==> src/rtl/sisc_mem_arbiter.sv <==
// -----------------------------------------------------------------------------
// sisc_mem_arbiter
//
// Sequencer and arbiter for the SISC's single-ported memory. Two requesters
// share it: the instruction-fetch port (read-only) and the data port
// (LOD/STR). One transaction is in flight at a time. When both ports request
// in the same IDLE cycle, the port that was not granted last wins
// (round-robin). Read data comes back in a per-port holding register together
// with a one-cycle valid pulse. A data write is acknowledged with a dm_valid
// pulse and leaves dm_rdata unchanged.
//
// FSM: IDLE -> ISSUE -> (WAIT ->) RESP -> IDLE for reads,
//      IDLE -> ISSUE -> IDLE for writes.
//
// Parameters
//   AW      address width
//   DW      data width
//   RD_LAT  memory read latency, mem_en cycle to valid mem_rdata (1..4)
//
// Ports
//   clk, rst_f                 clock, asynchronous active-low reset
//   if_req/if_addr             fetch read request (held until if_gnt)
//   if_gnt                     pulse: fetch request issued to memory
//   if_rdata/if_valid          fetch read data, pulse when it is updated
//   dm_req/dm_we/dm_addr/dm_wdata  data request (held until dm_gnt)
//   dm_gnt                     pulse: data request issued to memory
//   dm_rdata/dm_valid          load data, pulse on load data or write ack
//   mem_en/mem_we/mem_addr/mem_wdata  memory strobe, write strobe, addr, data
//   mem_rdata                  memory read data
//   busy                       high whenever the FSM is not in IDLE
//
// Every output is either a register or a decode of registered state, so
// there is no combinational path from a request input to any output.
// -----------------------------------------------------------------------------
module sisc_mem_arbiter #(
    parameter int AW     = 16,
    parameter int DW     = 32,
    parameter int RD_LAT = 1
) (
    input  logic          clk,
    input  logic          rst_f,

    input  logic          if_req,
    input  logic [AW-1:0] if_addr,
    output logic          if_gnt,
    output logic [DW-1:0] if_rdata,
    output logic          if_valid,

    input  logic          dm_req,
    input  logic          dm_we,
    input  logic [AW-1:0] dm_addr,
    input  logic [DW-1:0] dm_wdata,
    output logic          dm_gnt,
    output logic [DW-1:0] dm_rdata,
    output logic          dm_valid,

    output logic          mem_en,
    output logic          mem_we,
    output logic [AW-1:0] mem_addr,
    output logic [DW-1:0] mem_wdata,
    input  logic [DW-1:0] mem_rdata,

    output logic          busy
);

    // -------------------------------------------------------------------------
    // Constants
    // -------------------------------------------------------------------------
    localparam logic [1:0] S_IDLE  = 2'd0;
    localparam logic [1:0] S_ISSUE = 2'd1;
    localparam logic [1:0] S_WAIT  = 2'd2;
    localparam logic [1:0] S_RESP  = 2'd3;

    localparam logic OWN_FETCH = 1'b0;
    localparam logic OWN_DATA  = 1'b1;

    // WAIT lasts RD_LAT-1 cycles: the counter is loaded with RD_LAT-2 in ISSUE
    // and WAIT exits when it reads zero. For RD_LAT <= 2 the load value is 0
    // (and for RD_LAT = 1 WAIT is skipped altogether).
    localparam logic [1:0] WAIT_LOAD = (RD_LAT > 2) ? 2'(RD_LAT - 2) : 2'd0;

    // -------------------------------------------------------------------------
    // State
    // -------------------------------------------------------------------------
    logic [1:0]    state;
    logic [1:0]    state_nxt;
    logic [1:0]    wait_cnt;
    logic          owner;        // port that owns the current transaction
    logic          last_owner;   // port granted most recently (round-robin)
    logic          we_q;
    logic [AW-1:0] addr_q;
    logic [DW-1:0] wdata_q;
    logic [DW-1:0] if_rdata_q;
    logic [DW-1:0] dm_rdata_q;
    logic          if_valid_q;
    logic          dm_valid_q;

    // -------------------------------------------------------------------------
    // Arbitration: only meaningful in IDLE, where requests are sampled.
    // -------------------------------------------------------------------------
    logic any_req;
    logic pick_data;

    assign any_req = if_req | dm_req;

    always_comb begin
        // NOTE: every variable written in a combinational block gets a default
        // first, so no path leaves it unassigned and no latch is inferred.
        pick_data = OWN_FETCH;
        if (dm_req && !if_req) begin
            pick_data = OWN_DATA;
        end else if (dm_req && if_req) begin
            // Tie: the port not granted last wins.
            pick_data = (last_owner == OWN_FETCH) ? OWN_DATA : OWN_FETCH;
        end
    end

    // -------------------------------------------------------------------------
    // Next-state logic
    // -------------------------------------------------------------------------
    always_comb begin
        state_nxt = state;
        case (state)
            S_IDLE: begin
                if (any_req) begin
                    state_nxt = S_ISSUE;
                end
            end
            S_ISSUE: begin
                if (we_q) begin
                    state_nxt = S_IDLE;
                end else if (RD_LAT > 1) begin
                    state_nxt = S_WAIT;
                end else begin
                    state_nxt = S_RESP;
                end
            end
            S_WAIT: begin
                if (wait_cnt == 2'd0) begin
                    state_nxt = S_RESP;
                end
            end
            S_RESP: begin
                state_nxt = S_IDLE;
            end
            default: begin
                state_nxt = S_IDLE;
            end
        endcase
    end

    // NOTE: sequential state uses non-blocking assignments so every register
    // samples the pre-edge values of the others, independent of block order.
    always_ff @(posedge clk or negedge rst_f) begin
        if (!rst_f) begin
            state <= S_IDLE;
        end else begin
            state <= state_nxt;
        end
    end

    // WAIT down-counter.
    always_ff @(posedge clk or negedge rst_f) begin
        if (!rst_f) begin
            wait_cnt <= 2'd0;
        end else if (state == S_ISSUE) begin
            wait_cnt <= WAIT_LOAD;
        end else if (state == S_WAIT && wait_cnt != 2'd0) begin
            wait_cnt <= wait_cnt - 2'd1;
        end
    end

    // -------------------------------------------------------------------------
    // Request latch: captured on the IDLE edge that accepts a request and held
    // for the rest of the transaction, so requesters may drop or change their
    // inputs once granted. The fetch port never writes, so we_q is only set
    // for data-port writes. Write data is only captured for the data port.
    // -------------------------------------------------------------------------
    always_ff @(posedge clk or negedge rst_f) begin
        if (!rst_f) begin
            owner   <= OWN_FETCH;
            we_q    <= 1'b0;
            addr_q  <= '0;
            wdata_q <= '0;
        end else if (state == S_IDLE && any_req) begin
            owner <= pick_data;
            if (pick_data == OWN_DATA) begin
                we_q    <= dm_we;
                addr_q  <= dm_addr;
                wdata_q <= dm_wdata;
            end else begin
                we_q    <= 1'b0;
                addr_q  <= if_addr;
            end
        end
    end

    // Round-robin history. Reset to DATA so that fetch wins the first tie.
    always_ff @(posedge clk or negedge rst_f) begin
        if (!rst_f) begin
            last_owner <= OWN_DATA;
        end else if (state == S_ISSUE) begin
            last_owner <= owner;
        end
    end

    // -------------------------------------------------------------------------
    // Response path. Read data is captured at the end of RESP, and the valid
    // pulse appears in the following cycle (which is already IDLE). A write is
    // acknowledged in the cycle after its ISSUE.
    // -------------------------------------------------------------------------
    always_ff @(posedge clk or negedge rst_f) begin
        if (!rst_f) begin
            if_rdata_q <= '0;
            dm_rdata_q <= '0;
            if_valid_q <= 1'b0;
            dm_valid_q <= 1'b0;
        end else begin
            if_valid_q <= (state == S_RESP) && (owner == OWN_FETCH);
            dm_valid_q <= (owner == OWN_DATA) &&
                          ((state == S_RESP) || (state == S_ISSUE && we_q));
            if (state == S_RESP) begin
                if (owner == OWN_FETCH) begin
                    if_rdata_q <= mem_rdata;
                end else begin
                    dm_rdata_q <= mem_rdata;
                end
            end
        end
    end

    // -------------------------------------------------------------------------
    // Outputs: decodes of registered state, or registers directly.
    // -------------------------------------------------------------------------
    logic issue;
    assign issue = (state == S_ISSUE);

    assign busy      = (state != S_IDLE);
    assign mem_en    = issue;
    assign mem_we    = issue & we_q;
    assign mem_addr  = addr_q;
    assign mem_wdata = wdata_q;
    assign if_gnt    = issue & (owner == OWN_FETCH);
    assign dm_gnt    = issue & (owner == OWN_DATA);
    assign if_rdata  = if_rdata_q;
    assign dm_rdata  = dm_rdata_q;
    assign if_valid  = if_valid_q;
    assign dm_valid  = dm_valid_q;

endmodule

==> config.mk <==
export PLATFORM = asap7
export DESIGN_NAME = sisc_mem_arbiter
export DESIGN_NICKNAME = d
export VERILOG_FILES = /design/src/rtl/sisc_mem_arbiter.sv
export SDC_FILE = /design/constraint.sdc
export NUM_CORES = 1
export LEC_CHECK = 0
export BUFFER_PORTS_ARGS = -buffer_cell BUFx2_ASAP7_75t_R
export CORE_ASPECT_RATIO = 1.5
export CORE_MARGIN = 1
export CORE_UTILIZATION = 55
export CORNER = TC
export DETAILED_ROUTE_END_ITERATION = 7
export PLACE_DENSITY = 0.91
export SLEW_MARGIN = 20
export SYNTH_ARGS = -nofsm -noshare
export SYNTH_HDL_FRONTEND = slang
export SYNTH_SLANG_ARGS = --single-unit
==> constraint.sdc <==
# times in ps, capacitances in fF
create_clock -name clk -period 360 [get_ports clk]
set_input_delay 18 -clock clk [delete_from_list [all_inputs] [get_ports clk]]
set_output_delay 18 -clock clk [all_outputs]
set_load 0.5 [all_outputs]
==> results of run 1 <==
[per-layer routing]
| metal | share of wire, % | vias to the layer above | wire (µm) | track usage [%] |
|---|---|---|---|---|
| M7 | 0 | - | 0 | 0 |
| M6 | 0 | 0 | 0 | 0 |
| M4 | 13 | 162 | 357 | 4.185 |
| M2 | 26 | 4182 | 707 | 28.25 |
| M5 | 5.4 | 0 | 145 | 5.297 |
| M1 | - | 2878 | - | - |
| M3 | 55 | 880 | 1488 | 30.88 |
[final cells by class]
class,count,area (µm²),share of cell area (%)
Tie cell,121,5.293,4.059
Sequential cell,121,45.87,35.17
Clock inverter,12,1.108,0.8497
Timing Repair Buffer,548,40.49,31.05
Inverter,124,5.482,4.204
Tap cell,108,3.149,2.415
Multi-Input combinational cell,266,25.17,19.30
Clock buffer,20,3.849,2.952
[cell usage after synthesis, types with 2 or more instances]
cell         instances  area share (%)
BUFx6f               7             1.3
AOI22x1             16             2.9
BUFx2               16             1.5
OA21x2               5            0.64
AND3x1              35             3.8
AND2x2               3            0.33
BUFx3                3            0.33
AO32x1               2            0.29
INVx1              122             6.7
NAND2x1             16             1.7
OR3x1                2            0.22
BUFx12f              4             1.3
AO21x1             100              11
NOR2x1              64             7.0
DFFASRHQNx1        121              57
AOI21x1             16             2.3
OR2x2                2            0.22
[worst paths after layout]
check,cells after the start,from,slack (ps),endpoint
max,8,state[0],10,mem_addr[10]
max in group asynchronous,6,rst_f,233,wait_cnt[0]
min reg2reg,1,wait_cnt[1],63,wait_cnt[1]
max reg2reg,8,state[0],10,mem_addr[10]
min,5,dm_wdata[7],4,mem_wdata[7]
min in group asynchronous,6,rst_f,19,last_owner
[registers in the layout, indices dropped and copies added (netlist names)]
name,cells
if_valid,1
if_rdata,32
dm_valid,1
last_owner,1
we_q,1
wait_cnt,2
dm_rdata,32
mem_wdata,32
state,2
owner,1
mem_addr,16
[stage by stage]
step	instances	hold WS (ps)	worst slack (ps)	power (µW)	cell area, µm²
3_3_place_gp	967	44.00	61.71	1560	102.0
3_5_place_dp	967	44.26	56.74	1577	102.0
2_1_floorplan	663	-8.668	123.0	1331	85.41
5_1_grt	1320	-0.003803	2.087	2298	130.4
6_report	1320	3.816	9.575	2240	130.4
4_1_cts	1200	-34.18	25.11	2132	121.7
[where the power goes]
part	switching (µW)	leakage [µW]	total (µW)	internal (µW)
sequential	132	0.0205	778	646
combinational	484	0.0649	1040	554
clock	187	0.00704	424	237
total	803	0.0925	2240	1440
[critical path, delay by kind of cell (launching register included)]
kind | cells | cell delay (ps)
and+or+nand+nor | 1 | 53
AOI/OAI and AO/OA | 3 | 79
DFF | 1 | 86
buffers and inverters | 4 | 105
[timing repair]
item,4_1_cts,5_1_grt
hold endpoints to repair,164,49
hold buffers,201,120
gates resized for setup,0,0
[cells by family (layout without fill, tap and decap cells)]
group / after synthesis / in the layout / synth area share [%]
AND/OR/NAND/NOR: 123 / 123 / 13.50
other: 1 / 121 / 0.05457
AO/OA/AOI/OAI: 143 / 143 / 17.88
buffers and inverters: 155 / 704 / 11.35
flip-flops: 121 / 121 / 57.22
==> results.py, run 1 <==
metrics = {
    "logic_synthesis": {
        "synth_cell_types": 26,
        "avgSynthCellArea_um2": 0.1476,
        "yosys_warnings": 1,
        "ys_ff_latch": 121,
        "synthArstFlopShare_pct": 100.0,
        "synth_area_um2": 80.16,
        "ys_seq_area_share_pct": 57.22,
        "synth-main-ff-cell": "DFFASRHQNx1",
        "synthCells": 543,
    },
    "timing": {
        "max_freq_mhz": 2854,
        "finalHoldViolCount": 0,
        "drv_slew": 0,
        "setup_viol": 0,
        "timing.slew.headroom_pct": 25.74,
        "tightest_slew_ps": 237.6,
        "period_minus_slack_ps": 350.4,
        "rsz0062_at_grt": "false",
        "min_period_over_period_pct": 97.34,
        "tns_ps": 0,
        "skew_ps": 5.632,
    },
    "clock_tree": {
        "postCtsSetupBuffers": 0,
        "clock-root-buffer": "BUFx4",
        "h-tree-depth": 4,
        "cts_sinks": 121,
        "cts_made_buffers": 17,
        "cts_tree": "done",
        "cts_max_path_buffers": 2,
        "clk_latency_ps": 82,
        "clk_pin_slew_ps": 15,
    },
    "run_status": {
        "outcome": "completed",
    },
    "critical_path": {
        "cpMostUsedCell": "BUFx2",
        "critPathRequiredTime_ps": 423,
        "crit_path_start_kind": "register",
        "cpPeakStageDelay_ps": 86,
        "worst_setup_path_end_kind": "register",
        "worstPathArrival_ps": 414,
        "critical_path_class": "register to register",
        "cp_slowest_cell": "DFFASRHQNx1",
        "crit_chain": "AND2x4, INVx4, AO21x2, BUFx6f, AOI21x1, BUFx2, AOI22x1, BUFx2",
        "path_max_fanout": 33,
    },
    "finish": {
        "final_util_pct": 91.01,
        "final_cell_mix": "BUFx2 (540), INVx1 (122), DFFASRHQNx1 (121), TIEHIx1 (121), AO21x1 (99)",
        "antenna_cells": 0,
        "n_fill_cell": 412,
        "drive_above_1_share_pct": 49.17,
        "layout_commonest_cell": "BUFx2",
        "syn2layout_area_growth_pct": 62.68,
        "nets": 1300,
    },
    "die": {
        "ioPinCount": 220,
        "fp.dieW_um": 11.86,
        "dieArea_um2": 199.0,
        "core_um2": 143.3,
        "die_y_um": 16.79,
        "rows": 54,
        "initial_core_util_pct": 55.94,
    },
    "grt": {
        "grt_max_degree": 66,
        "overflow": 0,
        "first_global_vias": 7145,
        "grt_pass1_wl_um": 3528,
        "grtUsageTotal_pct": 14.05,
    },
    "place": {
        "port_buffers": 219,
        "gp_congestion": 0.5482,
        "detailed_place_hpwl_um": 1301,
    },
    "min_path": {
        "hp-class": "input port to register",
    },
    "routing": {
        "drcViolationCount": 0,
        "drt-total-wl_um": 2697,
        "ant_nets": 0,
        "dr_total_vias": 8102,
        "firstDrtPassIters": 4,
        "avgViaCountPerCell": 6.138,
        "dr.first_iter.drc_count": 233,
        "wl_per_cell_um": 2.043,
    },
    "power": {
        "vdd_drop_max_uv": 7825,
        "powerDensity_mw_per_mm2": 17180,
        "leakagePower_uw": 0.09247,
    },
    "run": {
        "maxCapViolCount": 0,
    },
}
(Power assumes the default switching activity.)
==> run 2, diff against run 1 <==
- HOLD_SLACK_MARGIN: not set -> 8.0
==> run 2 against run 1 <==
Against the previous run:
- routed wire length up 7.2%
- via count up 3.8%
- clock power about the same
- worst setup slack worse by 2.0 ps
- sequential power about the same
- final cell count up 1.8%
- critical endpoint is now mem_addr[6]
- flip-flop and latch count unchanged
==> results.py, run 2 (same netlist as run 1, synthesis figures left out) <==
metrics = {
    "critical_path": {
        "cpMostUsedCell": "BUFx2",
        "cp_slowest_cell": "DFFASRHQNx1",
        "crit_chain": "AND2x4, INVx4, AO21x2, BUFx6f, AOI21x1, BUFx2, AOI22x1, BUFx2",
        "worst_setup_path_end_kind": "register",
        "critPathRequiredTime_ps": 423,
        "worstPathArrival_ps": 415,
        "path_max_fanout": 33,
        "critical_path_class": "register to register",
        "ff2ff_path_depth": 8,
        "crit_path_start_kind": "register",
        "ff2ff_setup_slack_ps": 8,
        "r2r-start": "state[0]",
        "cpPeakStageDelay_ps": 87,
        "reg2reg_to": "mem_addr[6]",
    },
    "routing": {
        "drt-total-wl_um": 2890,
        "ant_nets": 0,
        "dr_total_vias": 8410,
        "drcViolationCount": 0,
        "avgViaCountPerCell": 6.257,
        "firstDrtPassIters": 5,
        "wl_per_cell_um": 2.150,
        "dr.first_iter.drc_count": 316,
    },
    "place": {
        "port_buffers": 219,
        "placed_area_um2": 102.0,
        "gp_congestion": 0.5482,
        "place_ws_ps": 56.74,
        "detailed_place_hpwl_um": 1301,
    },
    "clock_tree": {
        "cts_hold_buf": 201,
        "h-tree-depth": 4,
        "cts_tree": "done",
        "clk_latency_ps": 83,
        "postCtsSetupBuffers": 0,
        "clock-root-buffer": "BUFx4",
        "clk_pin_slew_ps": 16,
        "cts_sinks": 121,
        "cts_max_path_buffers": 2,
        "cts_made_buffers": 17,
        "ctsResizeCount": 0,
    },
    "timing": {
        "setup_viol": 0,
        "rsz0062_at_grt": "false",
        "finalHoldViolCount": 0,
        "timing.slew.headroom_pct": 24.81,
        "holdWs_ps": 8.715,
        "tns_ps": 0,
        "skew_ps": 5.092,
        "tightest_slew_ps": 240.6,
        "min_period_over_period_pct": 97.90,
        "period_minus_slack_ps": 352.5,
        "fin_ws_ps": 7.544,
        "drv_slew": 0,
        "max_freq_mhz": 2837,
    },
    "run": {
        "maxCapViolCount": 0,
    },
    "die": {
        "dieArea_um2": 199.0,
        "ioPinCount": 220,
        "core_um2": 143.3,
        "die_y_um": 16.79,
        "initial_core_util_pct": 55.94,
        "fp.dieW_um": 11.86,
        "rows": 54,
    },
    "grt": {
        "overflow": 0,
        "grt_pass1_wl_um": 3592,
        "grt_max_degree": 66,
        "grtUsageTotal_pct": 14.28,
        "first_global_vias": 7206,
    },
    "power": {
        "vdd_drop_max_uv": 6850,
        "leakagePower_uw": 0.09490,
        "powerDensity_mw_per_mm2": 17120,
    },
    "finish": {
        "syn2layout_area_growth_pct": 64.86,
        "antenna_cells": 0,
        "nets": 1324,
        "final_util_pct": 92.23,
        "drive_above_1_share_pct": 50.16,
        "postLayoutCellArea_um2": 132.2,
        "layout_commonest_cell": "BUFx2",
        "final_cell_mix": "BUFx2 (564), INVx1 (122), DFFASRHQNx1 (121), TIEHIx1 (121), AO21x1 (99)",
    },
    "min_path": {
        "hp-class": "input port to register",
        "holdPathStages": 5,
        "worstHoldStart": "mem_rdata[18]",
        "whs_endpoint": "if_rdata[18]",
    },
    "run_status": {
        "outcome": "completed",
    },
}
==> run 2: changes by cell type in the layout (fill, tap and decap cells not counted) <==
cell	delta
BUFx2	+24
==> run 2: where the power goes <==
part / internal (µW) / switching (µW)
Combinational: 562 / 496
Sequential: 646 / 133
Clock: 237 / 188
Total: 1440 / 818
==> run 2: critical path, delay by kind of cell, from the launching register on <==
kind / cells / cell delay (ps)
and+or+nand+nor: 1 / 51
DFF: 1 / 87
buffers and inverters: 4 / 105
AOI/OAI and AO/OA: 3 / 79
==> run 2: routing by layer <==
layer	part of all wire [%]	wire, µm	global-route usage (%)
M4	14	406	4.268
M7	0	0	0
M6	0	0	0
M2	25	722	28.55
M3	55	1580	31.56
M5	6.3	181	5.317
==> run 2: how the worst max path moves through the flow <==
stage                               to     start  slack [ps]
after global placement    mem_addr[10]  state[0]          62
after CTS                 mem_addr[10]  state[0]          25
after detailed placement  mem_addr[10]  state[0]          57
final                      mem_addr[6]  state[0]           8
after global routing       mem_addr[8]  state[0]           1
after floorplan           mem_addr[10]  state[0]         123
==> run 2: per-stage QoR <==
step           power, µW  cells
2_1_floorplan       1331    663
3_3_place_gp        1560    967
3_5_place_dp        1577    967
4_1_cts             2129   1200
5_1_grt             2317   1344
6_report            2263   1344
==> run 2: layout make-up <==
type | count | area (µm²)
Clock inverter | 12 | 1.108
Tap cell | 108 | 3.149
Multi-Input combinational cell | 266 | 25.17
Fill cell | 399 | 11.14
Tie cell | 121 | 5.293
Inverter | 124 | 5.482
Clock buffer | 20 | 3.849
Timing Repair Buffer | 572 | 42.24
Sequential cell | 121 | 45.87
==> run 3, diff against run 2 <==
- CELL_PAD_IN_SITES_DETAIL_PLACEMENT: not set -> 0
- CELL_PAD_IN_SITES_GLOBAL_PLACEMENT: not set -> 1
- CORE_UTILIZATION: 55 -> 43
==> run 3 against run 2 <==
Against the previous run:
- first-iteration DRC count down 54%
- sequential power is 2% lower
- flip-flop and latch count unchanged
- clock power about the same
- register-to-register slack better by 13 ps
- count of clock-buffer cells in the layout is 6 higher
- fmax up 3.9%
- utilization fell by 18 points
- non-clock buffer count increased by 24
- worst hold slack better by 0.31 ps
- die area rose by 24%
==> results.py, run 3 (same netlist as run 1, synthesis figures left out) <==
metrics = {
    "min_path": {
        "hp-class": "input port to register",
        "worstHoldStart": "dm_addr[6]",
    },
    "clock_tree": {
        "cts_max_path_buffers": 2,
        "postCtsSetupBuffers": 0,
        "cts_made_buffers": 17,
        "cts_hold_buf": 205,
        "cts_sinks": 121,
        "clk_pin_slew_ps": 15,
        "cts_tree": "done",
        "clock-root-buffer": "BUFx4",
        "ctsResizeCount": 0,
        "clk_latency_ps": 84,
        "h-tree-depth": 4,
    },
    "grt": {
        "overflow": 0,
        "grt_pass1_wl_um": 3113,
        "grt_max_degree": 66,
        "first_global_vias": 6647,
        "grtUsageTotal_pct": 9.728,
    },
    "routing": {
        "dr_total_vias": 7686,
        "wl_m2_um": 705,
        "ant_nets": 0,
        "wl_m3_um": 1196,
        "drt-total-wl_um": 2267,
        "dr.first_iter.drc_count": 144,
        "avgViaCountPerCell": 5.566,
        "firstDrtPassIters": 4,
        "drcViolationCount": 0,
        "wl_m4_um": 217,
        "wl_per_cell_um": 1.642,
    },
    "timing": {
        "setup_viol": 0,
        "period_minus_slack_ps": 339.1,
        "min_period_over_period_pct": 94.20,
        "finalHoldViolCount": 0,
        "tightest_slew_ps": 181.0,
        "fin_ws_ps": 20.87,
        "drv_slew": 0,
        "rsz0062_at_grt": "false",
        "tns_ps": 0,
        "timing.slew.headroom_pct": 43.45,
        "skew_ps": 6.988,
        "max_freq_mhz": 2949,
    },
    "critical_path": {
        "startpoint": "state[0]",
        "r2r-start": "state[0]",
        "path_max_fanout": 33,
        "crit_family": "buffers and inverters",
        "worst_setup_path_end_kind": "register",
        "cpMostUsedCell": "BUFx2",
        "cp_slowest_cell": "DFFASRHQNx1",
        "cpPeakStageDelay_ps": 85,
        "critPathRequiredTime_ps": 424,
        "critical_path_class": "register to register",
        "crit_chain": "AND2x4, INVx4, AO21x2, BUFx6f, AOI21x1, BUFx2, AOI22x1, BUFx2",
        "crit_path_start_kind": "register",
        "worstPathArrival_ps": 403,
        "crit_buf_inv": 4,
    },
    "finish": {
        "drive_above_1_share_pct": 51.07,
        "seq_area_um2": 45.87,
        "final_cell_mix": "BUFx2 (588), INVx1 (122), DFFASRHQNx1 (121), TIEHIx1 (121), AO21x1 (99)",
        "antenna_cells": 0,
        "postLayoutCellArea_um2": 134.4,
        "nets": 1348,
        "syn2layout_area_growth_pct": 67.70,
        "n_fill_cell": 790,
        "layout_commonest_cell": "BUFx2",
        "multi_input_area_um2": 25.17,
    },
    "run_status": {
        "outcome": "completed",
    },
    "run": {
        "maxCapViolCount": 0,
    },
    "place": {
        "detailed_place_hpwl_um": 1297,
        "gp_congestion": 0.5445,
        "place_ws_ps": 61.21,
        "placed_area_um2": 102.6,
        "port_buffers": 219,
    },
    "power": {
        "powerDensity_mw_per_mm2": 16460,
        "vdd_drop_max_uv": 10790,
        "leakagePower_uw": 0.09684,
    },
    "die": {
        "fp.dieW_um": 13.15,
        "dieArea_um2": 246.2,
        "rows": 61,
        "core_um2": 182.3,
        "initial_core_util_pct": 43.97,
        "ioPinCount": 220,
        "die_y_um": 18.72,
    },
}
-- run 3: tightest hold or removal path: cells and delay by family --
kind | cells | cell delay [ps]
buffers and inverters | 4 | 68
AOI/OAI and AO/OA | 2 | 21
-- run 3: layout make-up --
type / count / area share (%)
clock buffer: 26 / 3.514
inverter: 124 / 4.078
tap: 122 / 2.646
tie: 121 / 3.937
multi-input combinational: 266 / 18.72
clock inverter: 5 / 0.2820
sequential: 121 / 34.12
timing repair buffer: 596 / 32.70
-- run 3: metal layers --
layer / track usage, % / up-vias / share of wire, %
M1: - / 2973 / -
M2: 19.25 / 3991 / 31
M3: 20.37 / 579 / 53
M4: 3.425 / 143 / 9.6
M5: 4.761 / 0 / 6.5
M6: 0 / 0 / 0
M7: 0 / - / 0
-- run 3: worst paths after layout --
path | cells past startpoint | end | slack (ps)
worst max-delay path | 8 | mem_addr[7] | 21
worst min-delay path | 6 | mem_addr[6] | 9
worst max register to register | 8 | mem_addr[7] | 21
worst min register to register | 1 | wait_cnt[1] | 61
max in group asynchronous | 5 | last_owner | 238
min in group asynchronous | 5 | mem_addr[10] | 10
-- run 3: report_power, final --
part / internal (µW) / switching, µW
combinational: 563 / 457
sequential: 647 / 118
clock: 269 / 159
total: 1480 / 733
-- run 3: stage by stage --
step / utilization (%) / hold slack (ps) / std cells / total power (µW)
floorplan: - / -8.668 / 663 / 1331
global placement: 56.26 / 37.23 / 983 / 1570
detailed placement: 56.26 / 37.40 / 983 / 1578
CTS: 67.25 / -43.04 / 1219 / 2139
global route: 73.73 / 7.233 / 1381 / 2287
finish: 73.73 / 9.025 / 1381 / 2212
